`src/rtl/fifo_pkg.sv`:
```
// fifo_pkg: shared defaults and types for the FIFO read-side packer.
// Holds data/lane defaults, the keep-mask width and the output-load selector.
package fifo_pkg;

    localparam int DATA_BITS_DEF = 8;
    localparam int LANES_DEF     = 4;
    localparam int KEEP_W        = LANES_DEF;

    typedef enum logic [1:0] {
        LD_NONE,
        LD_FULL,
        LD_FLUSH
    } load_e;

endpackage

```
`src/rtl/fifo_rd_packer_if.sv`:
```
// fifo_rd_packer_if: FIFO read port plus packed-word valid/ready output.
// master = packer side, slave = FIFO/downstream side.
interface fifo_rd_packer_if
    import fifo_pkg::*;
#(
    parameter int DATA_BITS = DATA_BITS_DEF,
    parameter int LANES     = LANES_DEF
);

    logic                       rempty;
    logic [DATA_BITS-1:0]       rdata;
    logic                       rinc;
    logic                       flush;
    logic                       out_valid;
    logic                       out_ready;
    logic [DATA_BITS*LANES-1:0] out_data;
    logic [LANES-1:0]           out_keep;
    logic                       busy;

    modport master (
        input  rempty, rdata, flush, out_ready,
        output rinc, out_valid, out_data, out_keep, busy
    );

    modport slave (
        output rempty, rdata, flush, out_ready,
        input  rinc, out_valid, out_data, out_keep, busy
    );

endinterface

```
`src/rtl/fifo_out_stage.sv`:
```
// fifo_out_stage: output holding register with valid/ready handshake.
// Ports: clk, rst_n, i_load/i_data/i_keep (new word), i_ready; o_valid/o_data/o_keep, o_free.
module fifo_out_stage
    import fifo_pkg::*;
#(
    parameter int DW = DATA_BITS_DEF * LANES_DEF,
    parameter int KW = KEEP_W
) (
    input  logic          clk,
    input  logic          rst_n,
    input  logic          i_load,
    input  logic [DW-1:0] i_data,
    input  logic [KW-1:0] i_keep,
    input  logic          i_ready,
    output logic          o_valid,
    output logic [DW-1:0] o_data,
    output logic [KW-1:0] o_keep,
    output logic          o_free
);

    logic          r_valid;
    logic [DW-1:0] r_data;
    logic [KW-1:0] r_keep;

    // Register may take a new word when empty or being drained this edge.
    assign o_free  = !r_valid || i_ready;
    assign o_valid = r_valid;
    assign o_data  = r_data;
    assign o_keep  = r_keep;

    always_ff @(posedge clk or negedge rst_n) begin
        if (!rst_n) begin
            r_valid <= 1'b0;
            r_data  <= '0;
            r_keep  <= '0;
        end else if (i_load) begin
            r_valid <= 1'b1;
            r_data  <= i_data;
            r_keep  <= i_keep;
        end else if (i_ready) begin
            r_valid <= 1'b0;
        end
    end

endmodule

```
`src/rtl/fifo_rd_packer.sv`:
```
// fifo_rd_packer: packs LANES FWFT FIFO words into one wide word, with flush.
// Ports: rclk, rrst_n, bus (rempty/rdata/rinc/flush/out_valid/out_ready/out_data/out_keep/busy).
module fifo_rd_packer
    import fifo_pkg::*;
#(
    parameter int DATA_BITS = DATA_BITS_DEF,
    parameter int LANES     = LANES_DEF
) (
    input  logic             rclk,
    input  logic             rrst_n,
    fifo_rd_packer_if.master bus
);

    localparam int CW = (LANES > 1) ? $clog2(LANES) : 1;
    localparam int OW = DATA_BITS * LANES;
    localparam logic [CW-1:0] LAST = CW'(LANES - 1);

    logic [CW-1:0]    r_cnt;
    logic [OW-1:0]    r_acc;
    logic             r_flush_pend;

    logic             w_free;
    logic             w_last;
    logic             w_rinc;
    load_e            w_ld;
    logic [OW-1:0]    w_ld_data;
    logic [LANES-1:0] w_ld_keep;
    logic [LANES-1:0] w_part_keep;
    logic             w_out_valid;
    logic [OW-1:0]    w_out_data;
    logic [LANES-1:0] w_out_keep;

    assign w_last = (r_cnt == LAST);

    // The completing pop needs room in the output register; reset masks it.
    assign w_rinc = rrst_n && !bus.rempty && !r_flush_pend
                    && (!w_last || w_free);

    always_comb begin
        w_part_keep = '0;
        for (int i = 0; i < LANES; i++) begin
            w_part_keep[i] = (i < int'(r_cnt));
        end
    end

    // A pop and a pending flush never coincide: the flush blocks pops.
    always_comb begin
        w_ld      = LD_NONE;
        w_ld_data = r_acc;
        w_ld_keep = '0;
        unique case (1'b1)
            (w_rinc && w_last): begin
                w_ld = LD_FULL;
                w_ld_data[OW-1 -: DATA_BITS] = bus.rdata;
                w_ld_keep = '1;
            end
            (r_flush_pend && w_free && r_cnt != '0): begin
                w_ld      = LD_FLUSH;
                w_ld_keep = w_part_keep;
            end
            default: ;
        endcase
    end

    always_ff @(posedge rclk or negedge rrst_n) begin
        if (!rrst_n) begin
            r_cnt        <= '0;
            r_acc        <= '0;
            r_flush_pend <= 1'b0;
        end else begin
            if (w_ld == LD_FULL) begin
                r_cnt <= '0;
                r_acc <= '0;
            end else if (w_rinc) begin
                r_acc[r_cnt*DATA_BITS +: DATA_BITS] <= bus.rdata;
                r_cnt <= r_cnt + CW'(1);
            end else if (r_flush_pend && w_free) begin
                r_cnt <= '0;
                r_acc <= '0;
            end

            if (r_flush_pend) begin
                if (w_free) begin
                    r_flush_pend <= 1'b0;
                end
            end else if (bus.flush) begin
                r_flush_pend <= 1'b1;
            end
        end
    end

    fifo_out_stage #(
        .DW (OW),
        .KW (LANES)
    ) u_out (
        .clk     (rclk),
        .rst_n   (rrst_n),
        .i_load  (w_ld != LD_NONE),
        .i_data  (w_ld_data),
        .i_keep  (w_ld_keep),
        .i_ready (bus.out_ready),
        .o_valid (w_out_valid),
        .o_data  (w_out_data),
        .o_keep  (w_out_keep),
        .o_free  (w_free)
    );

    assign bus.rinc      = w_rinc;
    assign bus.out_valid = w_out_valid;
    assign bus.out_data  = w_out_data;
    assign bus.out_keep  = w_out_keep;
    assign bus.busy      = (r_cnt != '0) || r_flush_pend;

endmodule
```
`src/flat_wrapper.sv`:
```
// flat-port wrapper written by rule: the top's interface ports become plain ports
module fifo_rd_packer_flat import fifo_pkg::*;
#(
    parameter int DATA_BITS = DATA_BITS_DEF,
    parameter int LANES     = LANES_DEF
)
  (rclk, rrst_n, bus_rempty, bus_rdata, bus_flush, bus_out_ready, bus_rinc, bus_out_valid, bus_out_data, bus_out_keep, bus_busy);
  fifo_rd_packer_if #(.DATA_BITS(DATA_BITS), .LANES(LANES)) bus_i ();
  input  logic rclk;
  input  logic rrst_n;
  input wire logic [$bits(bus_i.rempty)-1:0] bus_rempty;
  input wire logic [$bits(bus_i.rdata)-1:0] bus_rdata;
  input wire logic [$bits(bus_i.flush)-1:0] bus_flush;
  input wire logic [$bits(bus_i.out_ready)-1:0] bus_out_ready;
  output wire logic [$bits(bus_i.rinc)-1:0] bus_rinc;
  output wire logic [$bits(bus_i.out_valid)-1:0] bus_out_valid;
  output wire logic [$bits(bus_i.out_data)-1:0] bus_out_data;
  output wire logic [$bits(bus_i.out_keep)-1:0] bus_out_keep;
  output wire logic [$bits(bus_i.busy)-1:0] bus_busy;
  assign bus_i.rempty = bus_rempty;
  assign bus_i.rdata = bus_rdata;
  assign bus_i.flush = bus_flush;
  assign bus_i.out_ready = bus_out_ready;
  assign bus_rinc = bus_i.rinc;
  assign bus_out_valid = bus_i.out_valid;
  assign bus_out_data = bus_i.out_data;
  assign bus_out_keep = bus_i.out_keep;
  assign bus_busy = bus_i.busy;
  fifo_rd_packer #(.DATA_BITS(DATA_BITS), .LANES(LANES)) u_core (.rclk(rclk), .rrst_n(rrst_n), .bus(bus_i));
endmodule
```
`config.mk`:
```
export PLATFORM = asap7
export DESIGN_NAME = fifo_rd_packer_flat
export DESIGN_NICKNAME = d
export VERILOG_FILES = /design/src/rtl/fifo_pkg.sv /design/src/rtl/fifo_rd_packer_if.sv /design/src/rtl/fifo_out_stage.sv /design/src/rtl/fifo_rd_packer.sv /design/src/flat_wrapper.sv
export SDC_FILE = /design/constraint.sdc
export NUM_CORES = 1
export LEC_CHECK = 0
export ABC_CLOCK_PERIOD_IN_PS = 233
export BUFFER_PORTS_ARGS = -buffer_cell BUFx2_ASAP7_75t_R
export CORE_UTILIZATION = 41
export CORNER = BC
export DETAILED_ROUTE_END_ITERATION = 8
export HOLD_SLACK_MARGIN = 15.0
export PLACE_DENSITY = 0.64
export SYNTH_ARGS = -nofsm -noshare
export SYNTH_HDL_FRONTEND = slang
export SYNTH_SLANG_ARGS = --single-unit
```
`constraint.sdc`:
```
# times in ps, capacitances in fF
create_clock -name rclk -period 233 [get_ports rclk]
set_input_delay 34.95 -clock rclk [delete_from_list [all_inputs] [get_ports rclk]]
set_output_delay 34.95 -clock rclk [all_outputs]
set_load 2 [all_outputs]
```
==> results by group, run 1 <==
Floorplanning
  – Die area: 148 um^2
  – Io pins: 52
  – Chip width: 12.2 um
  – Total core area: 101 um^2
  – Starting Density: 0.419
  – Row count: 37
  – Die H: 12.2 um

Setup path
  – Crit. End Element: output port
  – FF-to-FF End: u_core.u_out.o_data[11]$_DFFE_PN0P_
  – Crit-path max FO: 11
  – Worst endpoint required time: 198 ps
  – Startpoint types: flip-flop
  – Worst EP arrival: 191 ps
  – Crit Path Class: reg -> out
  – FF-to-FF Start: u_core.u_out.o_valid$_DFFE_PN0P_
  – R2R Setup Slk: 25 ps
  – FF-to-FF path depth: 5

GRT
  – GRT Overall Usage: 0.0732
  – Vias in the first global route: 2783
  – Largest net degree at the start of global routing: 55
  – GR peak layer: M2
  – GR Layer Usage M3: 0.146
  – GRT overflow: 0
  – Global-route M4 utilization: 0.0217
  – Grt M2 use: 0.164
  – First-pass GRT wire length: 1.39 mm

Cells and area
  – Final instance area: 53.7 um^2
  – # nets final: 414
  – Fill count: 536
  – N_diodes: 0
  – Area of the multi-input gates: 13.9 um^2
  – FF+latch area: 24.3 um^2
  – Share of cells above drive strength 1: 0.323
  – Synthesis-to-layout area growth: 26.3%
  – Most frequent cells in the layout: 80 x BUFx2, 66 x INVx1, 64 x DFFASRHQNx1, 64 x TIEHIx1
  – Commonest non-fill, non-tap cell in the layout: BUFx2

Synth
  – Synth Cell Area: 42.5 um^2
  – Gate Count Post-Synth: 257
  – Syn_area_per_cell: 0.166 um^2
  – Synth cell types: 26
  – Syn. warnings: 1
  – Seq cells post-synth: 64
  – Sequential area share after synthesis: 0.570

Timing
  – Fmax: 4420 MHz
  – RSZ-0062 raised after global routing: false
  – Skew final: 2.96 ps
  – Setup TNS Final: 0 ps
  – Finish-stage setup viols: 0
  – Final slew viol count: 0
  – Hold Vio Cnt, Final: 0
  – Crit path time final: 226 ps
  – Period utilization: 0.971
  – Slew headroom: 0.592
  – Worst Max-Slew Pin Slew: 130 ps

Drt
  – DR iter-0 viols: 108
  – Post-Route WL: 861 um
  – Antenna Nets Post-Route: 0
  – DR vias/cell: 6.27
  – Drt first pass iters: 4
  – Via count: 3002
  – DR WL/cell: 1.80 um
  – DRC: 0

Power
  – Lkg Pwr: 22.0 nW
  – Pwr Total: 1.50 mW
  – Maximum VDD drop: 7600 uV
  – Power Density: 28000 mW/mm^2

Placed design
  – Port Buf Inserts: 51
  – HPWL after DPL: 619 um
  – GPL Wtd Cong: 0.545
  – Cell Area, Placed: 50.6 um^2

Worst hold path
  – Hold path startpoint: bus_rdata[2]
  – Hold depth: 3
  – Hold Path Class: in -> reg
  – Hold endpoint: u_core.r_acc[18]$_DFFE_PN0P_

Flow run
  – Maxcap violations: 0

Clock tree
  – Clock tree root buffer cell: BUFx2
  – H-tree levels: 3
  – Clk slew on worst S/H paths: 24 ps
  – Total CTS buffers: 9
  – Resized Gates After CTS: 0
  – CTS tree: done
  – Worst-skew pair later-pin latency: 44 ps
  – # clock sinks: 64
  – Clock buffer depth: 2

Outcome
  – Outcome: completed
## power breakdown
group          leakage (nW)  switching [mW]  internal [mW]
sequential             6.57          0.0702          0.478
clock                  1.07           0.145          0.128
combinational          14.4           0.402          0.282
## flip-flops by register name (all words and copies together), names as in the netlist
name                  flops
u_core.u_out.o_data      32
u_core.r_acc             24
u_core.u_out.o_keep       4
u_core.r_cnt              2
u_core.r_flush_pend       1
u_core.u_out.o_valid      1
## what timing repair did
action | 4_1_cts | 5_1_grt
hold buffers | 13 | 6
endpoints found under the setup margin | 1 | 0
setup buffers | 3 | 0
hold endpoints to repair | 44 | 7
## Yosys cell counts
cell	number	area, um^2
BUFx3	3	0.262
AO21x2	21	2.14
AO22x1	8	1.05
AOI211x1	24	4.20
NOR3x2	1	0.292
BUFx12f	2	0.525
OR3x1	4	0.350
BUFx6f	1	0.146
DFFASRHQNx1	64	24.3
AND4x2	1	0.117
OAI22x1	2	0.292
AND2x2	4	0.350
AO21x1	5	0.437
NAND2x1	2	0.175
AOI21x1	2	0.233
TIEHIx1	1	0.0437
BUFx2	7	0.510
OR2x2	2	0.175
AO221x1	1	0.146
OA21x2	4	0.408
OR4x1	2	0.204
AND4x1	1	0.102
INVx1	66	2.89
NOR2x1	3	0.262
AND3x1	2	0.175
AO32x1	24	2.80
## cells by family (layout without fill, tap and decap cells)
group                  count (synthesis)  in the layout  share of synthesized area
AOI/OAI and AO/OA                     91             91                      0.275
and+or+nand+nor                       22             22                     0.0517
DFF                                   64             64                      0.570
other                                  1             64                    0.00103
buffers and inverters                 79            164                      0.102
## area by class of cell
cell class                 instances  area share
multi-input combinational        113       0.259
tie                               64      0.0521
timing repair buffer              83       0.116
inverter                          66      0.0537
sequential                        64       0.452
tap                               74      0.0402
clock buffer                      13      0.0244
clock inverter                     2     0.00271
## critical path: stages (launching register included)
cell and delay (ps):
DFFASRHQNx1 51, OR4x1 34, AND4x2 18, BUFx3 20, BUFx2 20
## worst max-delay path by stage
stage                                          endpoint  slack [ps]                             start  cells after the start
finish                                         bus_rinc           7  u_core.u_out.o_valid$_DFFE_PN0P_                      4
CTS                                            bus_rinc           8  u_core.u_out.o_valid$_DFFE_PN0P_                      4
global route                                   bus_rinc           1  u_core.u_out.o_valid$_DFFE_PN0P_                      4
floorplan                   u_core.r_acc[0]$_DFFE_PN0P_          55       u_core.r_cnt[1]$_DFFE_PN0P_                      5
detailed placement  u_core.u_out.o_data[18]$_DFFE_PN0P_          23       u_core.r_cnt[1]$_DFFE_PN0P_                      4
global placement    u_core.u_out.o_data[18]$_DFFE_PN0P_          27       u_core.r_cnt[1]$_DFFE_PN0P_                      4
## layer usage
metal | vias up | wire length (um)
M7 | - | 0
M6 | 0 | 0
M5 | 0 | 30
M4 | 40 | 75
M3 | 182 | 435
M2 | 1674 | 320
M1 | 1106 | -
## per-stage QoR
stage	instances	utilization	worst slack (ps)	hold WS, ps
5_1_grt	479	0.530	1.03	15.5
3_5_place_dp	442	0.499	23.1	46.3
6_report	479	0.530	6.73	18.1
3_3_place_gp	442	0.499	27.0	46.3
4_1_cts	473	0.525	8.05	15.6
2_1_floorplan	320	-	54.9	18.0
No activity file was read; power rests on OpenSTA's default activity.
==> inputs of run 2 (changes only) <==
Settings changed: CTS_BUF_LIST set to BUFx4_ASAP7_75t_R BUFx8_ASAP7_75t_R.
==> run 2 against run 1 <==
  * First-iteration DRC count decreased by 15%
  * Global-route usage about the same
  * Sequential share of layout area increased by 0.27 points
  * Clock skew decreased by 0.66 ps
  * Total power increased by 1.2%
  * Clock-buffer cell count decreased by 1
  * Register-to-register slack about the same
  * Flip-flop and latch count unchanged
  * Critical path depth unchanged
  * Combinational power about the same
  * Critical endpoint unchanged
==> results by group, run 2 (synthesized netlist as in run 1, its figures left out) <==
Cells and area
  – Commonest non-fill, non-tap cell in the layout: INVx1
  – Share of cells above drive strength 1: 0.313
  – Synthesis-to-layout area growth: 25.5%
  – Largest register FFs: 32
  – Finished Layout Cells: 473
  – Fill count: 542
  – Most frequent cells in the layout: 66 x INVx1, 64 x BUFx2, 64 x DFFASRHQNx1, 64 x TIEHIx1
  – Area of the multi-input gates: 13.9 um^2
  – # nets final: 408
  – Final core utilization: 0.526
  – N_diodes: 0
  – FF+latch area: 24.3 um^2

Drt
  – Post-Route WL: 858 um
  – Length of routed M4 wiring: 81 um
  – Antenna Nets Post-Route: 0
  – DR iter-0 viols: 92
  – DRT M2 WL: 309 um
  – DRC: 0
  – DR vias/cell: 6.26
  – Via count: 2962
  – Drt first pass iters: 4
  – M3 wire length: 432 um
  – DR WL/cell: 1.81 um

Setup path
  – Worst setup path endpoint: bus_rinc
  – Crit-path max FO: 11
  – FF-to-FF path depth: 5
  – R2R Setup Slk: 25 ps
  – FF-to-FF Start: u_core.u_out.o_valid$_DFFE_PN0P_
  – Worst EP arrival: 191 ps
  – Worst endpoint required time: 198 ps
  – Crit Path Class: reg -> out
  – Crit. End Element: output port
  – FF-to-FF End: u_core.u_out.o_data[3]$_DFFE_PN0P_
  – Worst Setup SP: u_core.u_out.o_valid$_DFFE_PN0P_
  – Startpoint types: flip-flop

GRT
  – GRT Overall Usage: 0.0731
  – Largest net degree at the start of global routing: 55
  – Vias in the first global route: 2782
  – GRT overflow: 0
  – First-pass GRT wire length: 1.39 mm

Floorplanning
  – Row count: 37
  – Io pins: 52
  – Die H: 12.2 um
  – Chip width: 12.2 um
  – Total core area: 101 um^2
  – Starting Density: 0.419
  – Die area: 148 um^2

Worst hold path
  – Hold depth: 3
  – Hold Path Class: in -> reg

Timing
  – Crit path time final: 226 ps
  – Skew final: 2.30 ps
  – Setup TNS Final: 0 ps
  – Final slew viol count: 0
  – Finish-stage setup viols: 0
  – RSZ-0062 raised after global routing: false
  – Hold Vio Cnt, Final: 0
  – Period utilization: 0.968
  – Slew headroom: 0.592
  – Fmax: 4430 MHz
  – Worst Max-Slew Pin Slew: 131 ps
  – Final WS setup: 7.42 ps

Placed design
  – Placed insts: 442
  – HPWL after DPL: 619 um
  – GPL Wtd Cong: 0.545
  – Port Buf Inserts: 51
  – Dpl ws: 23.1 ps

Clock tree
  – Clock tree root buffer cell: BUFx4
  – Clock buffer depth: 2
  – Total CTS buffers: 9
  – Resized Gates After CTS: 0
  – Clk slew on worst S/H paths: 15 ps
  – # clock sinks: 64
  – CTS tree: done
  – Worst-skew pair later-pin latency: 45 ps
  – H-tree levels: 3

Flow run
  – Maxcap violations: 0

Power
  – Power Density: 28500 mW/mm^2
  – Lkg Pwr: 21.9 nW
  – Maximum VDD drop: 7710 uV
  – Pwr Total: 1.52 mW

Outcome
  – Outcome: completed
-- run 2: timing repair --
item / 4_1_cts / 5_1_grt
hold endpoints to repair: 44 / 0
setup buffers: 3 / 0
endpoints found under the setup margin: 1 / 0
hold buffers: 13 / 0
-- run 2: how the worst min path moves through the flow --
stage                                       startpoint                      endpoint  slack (ps)
final                                     bus_rdata[6]  u_core.r_acc[22]$_DFFE_PN0P_          18
after global routing                      bus_rdata[6]  u_core.r_acc[22]$_DFFE_PN0P_          16
after CTS                                 bus_rdata[5]  u_core.r_acc[21]$_DFFE_PN0P_          17
after detailed placement  u_core.r_acc[15]$_DFFE_PN0P_  u_core.r_acc[15]$_DFFE_PN0P_          46
after global placement    u_core.r_acc[12]$_DFFE_PN0P_  u_core.r_acc[12]$_DFFE_PN0P_          46
after floorplan                                 rrst_n   u_core.r_acc[0]$_DFFE_PN0P_          18
-- run 2: through the flow --
step	hold WS, ps	area (um^2)
after CTS	17.2	53.4
after global routing	15.7	53.4
after floorplan	18.0	45.3
after global placement	46.3	50.6
final	17.9	53.4
after detailed placement	46.3	50.6
-- run 2: critical path, cell delays in order, from the launching register on --
cell and delay [ps]:
DFFASRHQNx1 49, OR4x1 34, AND4x2 18, BUFx3 20, BUFx2 20
-- run 2: report_power, final --
group	internal (mW)	switching [mW]
registers	0.480	0.0701
logic	0.280	0.401
clock network	0.146	0.146
-- run 2: cell type report --
type                    count  area share
clock buffers              12      0.0257
clock inverters             3     0.00382
inverters                  66      0.0541
multi-input cells         113       0.261
flip-flops and latches     64       0.454
well taps                  74      0.0404
tie cells                  64      0.0524
repair buffers             77       0.109
-- run 2: routing by layer --
metal  GRT usage  part of all wire  vias up
M1             -                 -     1094
M2         0.164              0.36     1655
M3         0.147              0.50      170
M4        0.0200             0.094       43
M5        0.0282             0.041        0
M6             0                 0        0
M7             0                 0        -
==> inputs of run 3 (changes only) <==
Settings changed: ABC_CLOCK_PERIOD_IN_PS 233 to 290.
Clock period 233 ps to 290 ps, I/O delays scaled along.
==> run 3 against run 2 <==
  * Non-clock buffer count decreased by 9
  * Combinational power decreased by 22%
  * Largest cell class unchanged
  * Sequential power down 19%
  * Critical endpoint unchanged
  * Largest power group unchanged
  * Routed wire length increased by 2.4%
  * Worst setup slack better by 32 ps
  * Clock-buffer cell count is 1 lower
  * Via count rose by 1.5%
  * Critical path type unchanged
  * Die area is the same
  * Final cell count fell by 1.9%
  * Clock skew is essentially flat
==> results by group, run 3 (synthesized netlist as in run 1, its figures left out) <==
Floorplanning
  – Io pins: 52
  – Row count: 37
  – Total core area: 101 um^2
  – Die H: 12.2 um
  – Starting Density: 0.419
  – Die area: 148 um^2
  – Chip width: 12.2 um

Placed design
  – Placed insts: 438
  – Cell Area, Placed: 50.3 um^2
  – Port Buf Inserts: 51
  – GPL Wtd Cong: 0.532
  – HPWL after DPL: 604 um
  – Dpl ws: 67.5 ps

GRT
  – GRT overflow: 0
  – GRT Overall Usage: 0.0739
  – First-pass GRT wire length: 1.39 mm
  – Largest net degree at the start of global routing: 57
  – Vias in the first global route: 2770

Worst hold path
  – Hold depth: 3
  – Hold Path Class: in -> reg

Clock tree
  – Worst-skew pair later-pin latency: 45 ps
  – CTS tree: done
  – Resized Gates After CTS: 0
  – H-tree levels: 3
  – Total CTS buffers: 9
  – Clk slew on worst S/H paths: 15 ps
  – Clock buffer depth: 2
  – Clock tree root buffer cell: BUFx4
  – # clock sinks: 64

Cells and area
  – Commonest non-fill, non-tap cell in the layout: INVx1
  – Largest register FFs: 32
  – Final instance area: 52.4 um^2
  – Synthesis-to-layout area growth: 23.3%
  – FF+latch area: 24.3 um^2
  – Finished Layout Cells: 464
  – Area of the multi-input gates: 13.9 um^2
  – Most frequent cells in the layout: 66 x INVx1, 64 x DFFASRHQNx1, 64 x TIEHIx1
  – N_diodes: 0
  – # nets final: 399
  – Share of cells above drive strength 1: 0.297
  – Fill count: 554

Setup path
  – Worst Setup SP: u_core.r_cnt[1]$_DFFE_PN0P_
  – Crit Path Class: reg -> out
  – FF-to-FF Start: u_core.r_cnt[1]$_DFFE_PN0P_
  – Worst endpoint required time: 247 ps
  – R2R Setup Slk: 62 ps
  – Crit-path max FO: 20
  – Worst setup path endpoint: bus_rinc
  – Worst EP arrival: 207 ps
  – Crit. End Element: output port
  – Startpoint types: flip-flop
  – FF-to-FF path depth: 4
  – FF-to-FF End: u_core.u_out.o_data[3]$_DFFE_PN0P_

Timing
  – Skew final: 2.35 ps
  – Finish-stage setup viols: 0
  – Slew headroom: 0.578
  – Hold Vio Cnt, Final: 0
  – RSZ-0062 raised after global routing: false
  – Final slew viol count: 0
  – Fmax: 4000 MHz
  – Final WS setup: 39.8 ps
  – Setup TNS Final: 0 ps
  – Crit path time final: 250 ps
  – Period utilization: 0.863
  – Hold slack final: 21.1 ps
  – Worst Max-Slew Pin Slew: 135 ps

Drt
  – Drt first pass iters: 4
  – Via count: 3006
  – DR iter-0 viols: 98
  – DR vias/cell: 6.48
  – DRC: 0
  – Antenna Nets Post-Route: 0
  – DR WL/cell: 1.89 um
  – Post-Route WL: 879 um

Power
  – Power Density: 22600 mW/mm^2
  – Maximum VDD drop: 5980 uV
  – Lkg Pwr: 21.0 nW

Outcome
  – Outcome: completed

Flow run
  – Maxcap violations: 0
run 3: through the flow:
| stage | utilization | total power [mW] |
|---|---|---|
| after floorplan | - | 0.861 |
| after global placement | 0.496 | 0.975 |
| after detailed placement | 0.496 | 0.979 |
| after CTS | 0.514 | 1.19 |
| after global routing | 0.517 | 1.23 |
| final | 0.517 | 1.19 |
run 3: worst max-delay path, cell delays in order, from the launching register on:
cell         delay, ps
DFFASRHQNx1         58
OR4x1               21
AND4x2              53
BUFx2               25
run 3: area by class of cell:
class / instances / share of cell area
clock buffers: 11 / 0.0214
repair buffers: 68 / 0.0962
clock inverters: 4 / 0.00500
multi-input cells: 113 / 0.265
well taps: 74 / 0.0411
flip-flops and latches: 64 / 0.463
inverters: 66 / 0.0550
tie cells: 64 / 0.0534
run 3: report_power, final:
part	leakage, nW	switching, mW	internal [mW]
Combinational	13.4	0.319	0.210
Clock	1.00	0.119	0.0957
Sequential	6.57	0.0579	0.386
Total	21.0	0.496	0.691
run 3: worst min path at each step:
stage	start	endpoint	slack, ps
floorplan	rrst_n	u_core.r_acc[0]$_DFFE_PN0P_	27
global placement	u_core.r_acc[12]$_DFFE_PN0P_	u_core.r_acc[12]$_DFFE_PN0P_	46
detailed placement	u_core.u_out.o_data[24]$_DFFE_PN0P_	u_core.u_out.o_data[24]$_DFFE_PN0P_	46
CTS	bus_rdata[2]	u_core.r_acc[18]$_DFFE_PN0P_	15
global route	bus_rempty	u_core.r_cnt[1]$_DFFE_PN0P_	19
finish	bus_rempty	u_core.r_cnt[1]$_DFFE_PN0P_	21
run 3: layer usage:
layer / wire (um) / vias up / GRT usage / share of wire
M7: 0 / - / 0 / 0
M6: 0 / 0 / 0 / 0
M5: 32 / 0 / 0.0240 / 0.036
M2: 340 / 1721 / 0.166 / 0.39
M4: 69 / 43 / 0.0273 / 0.078
M1: - / 1076 / - / -
M3: 436 / 166 / 0.147 / 0.50
run 3: repair_timing:
action,CTS,global route
setup endpoints to repair,0,0
setup buffers,0,0
endpoints found under the hold margin,15,10
hold buffers,7,4
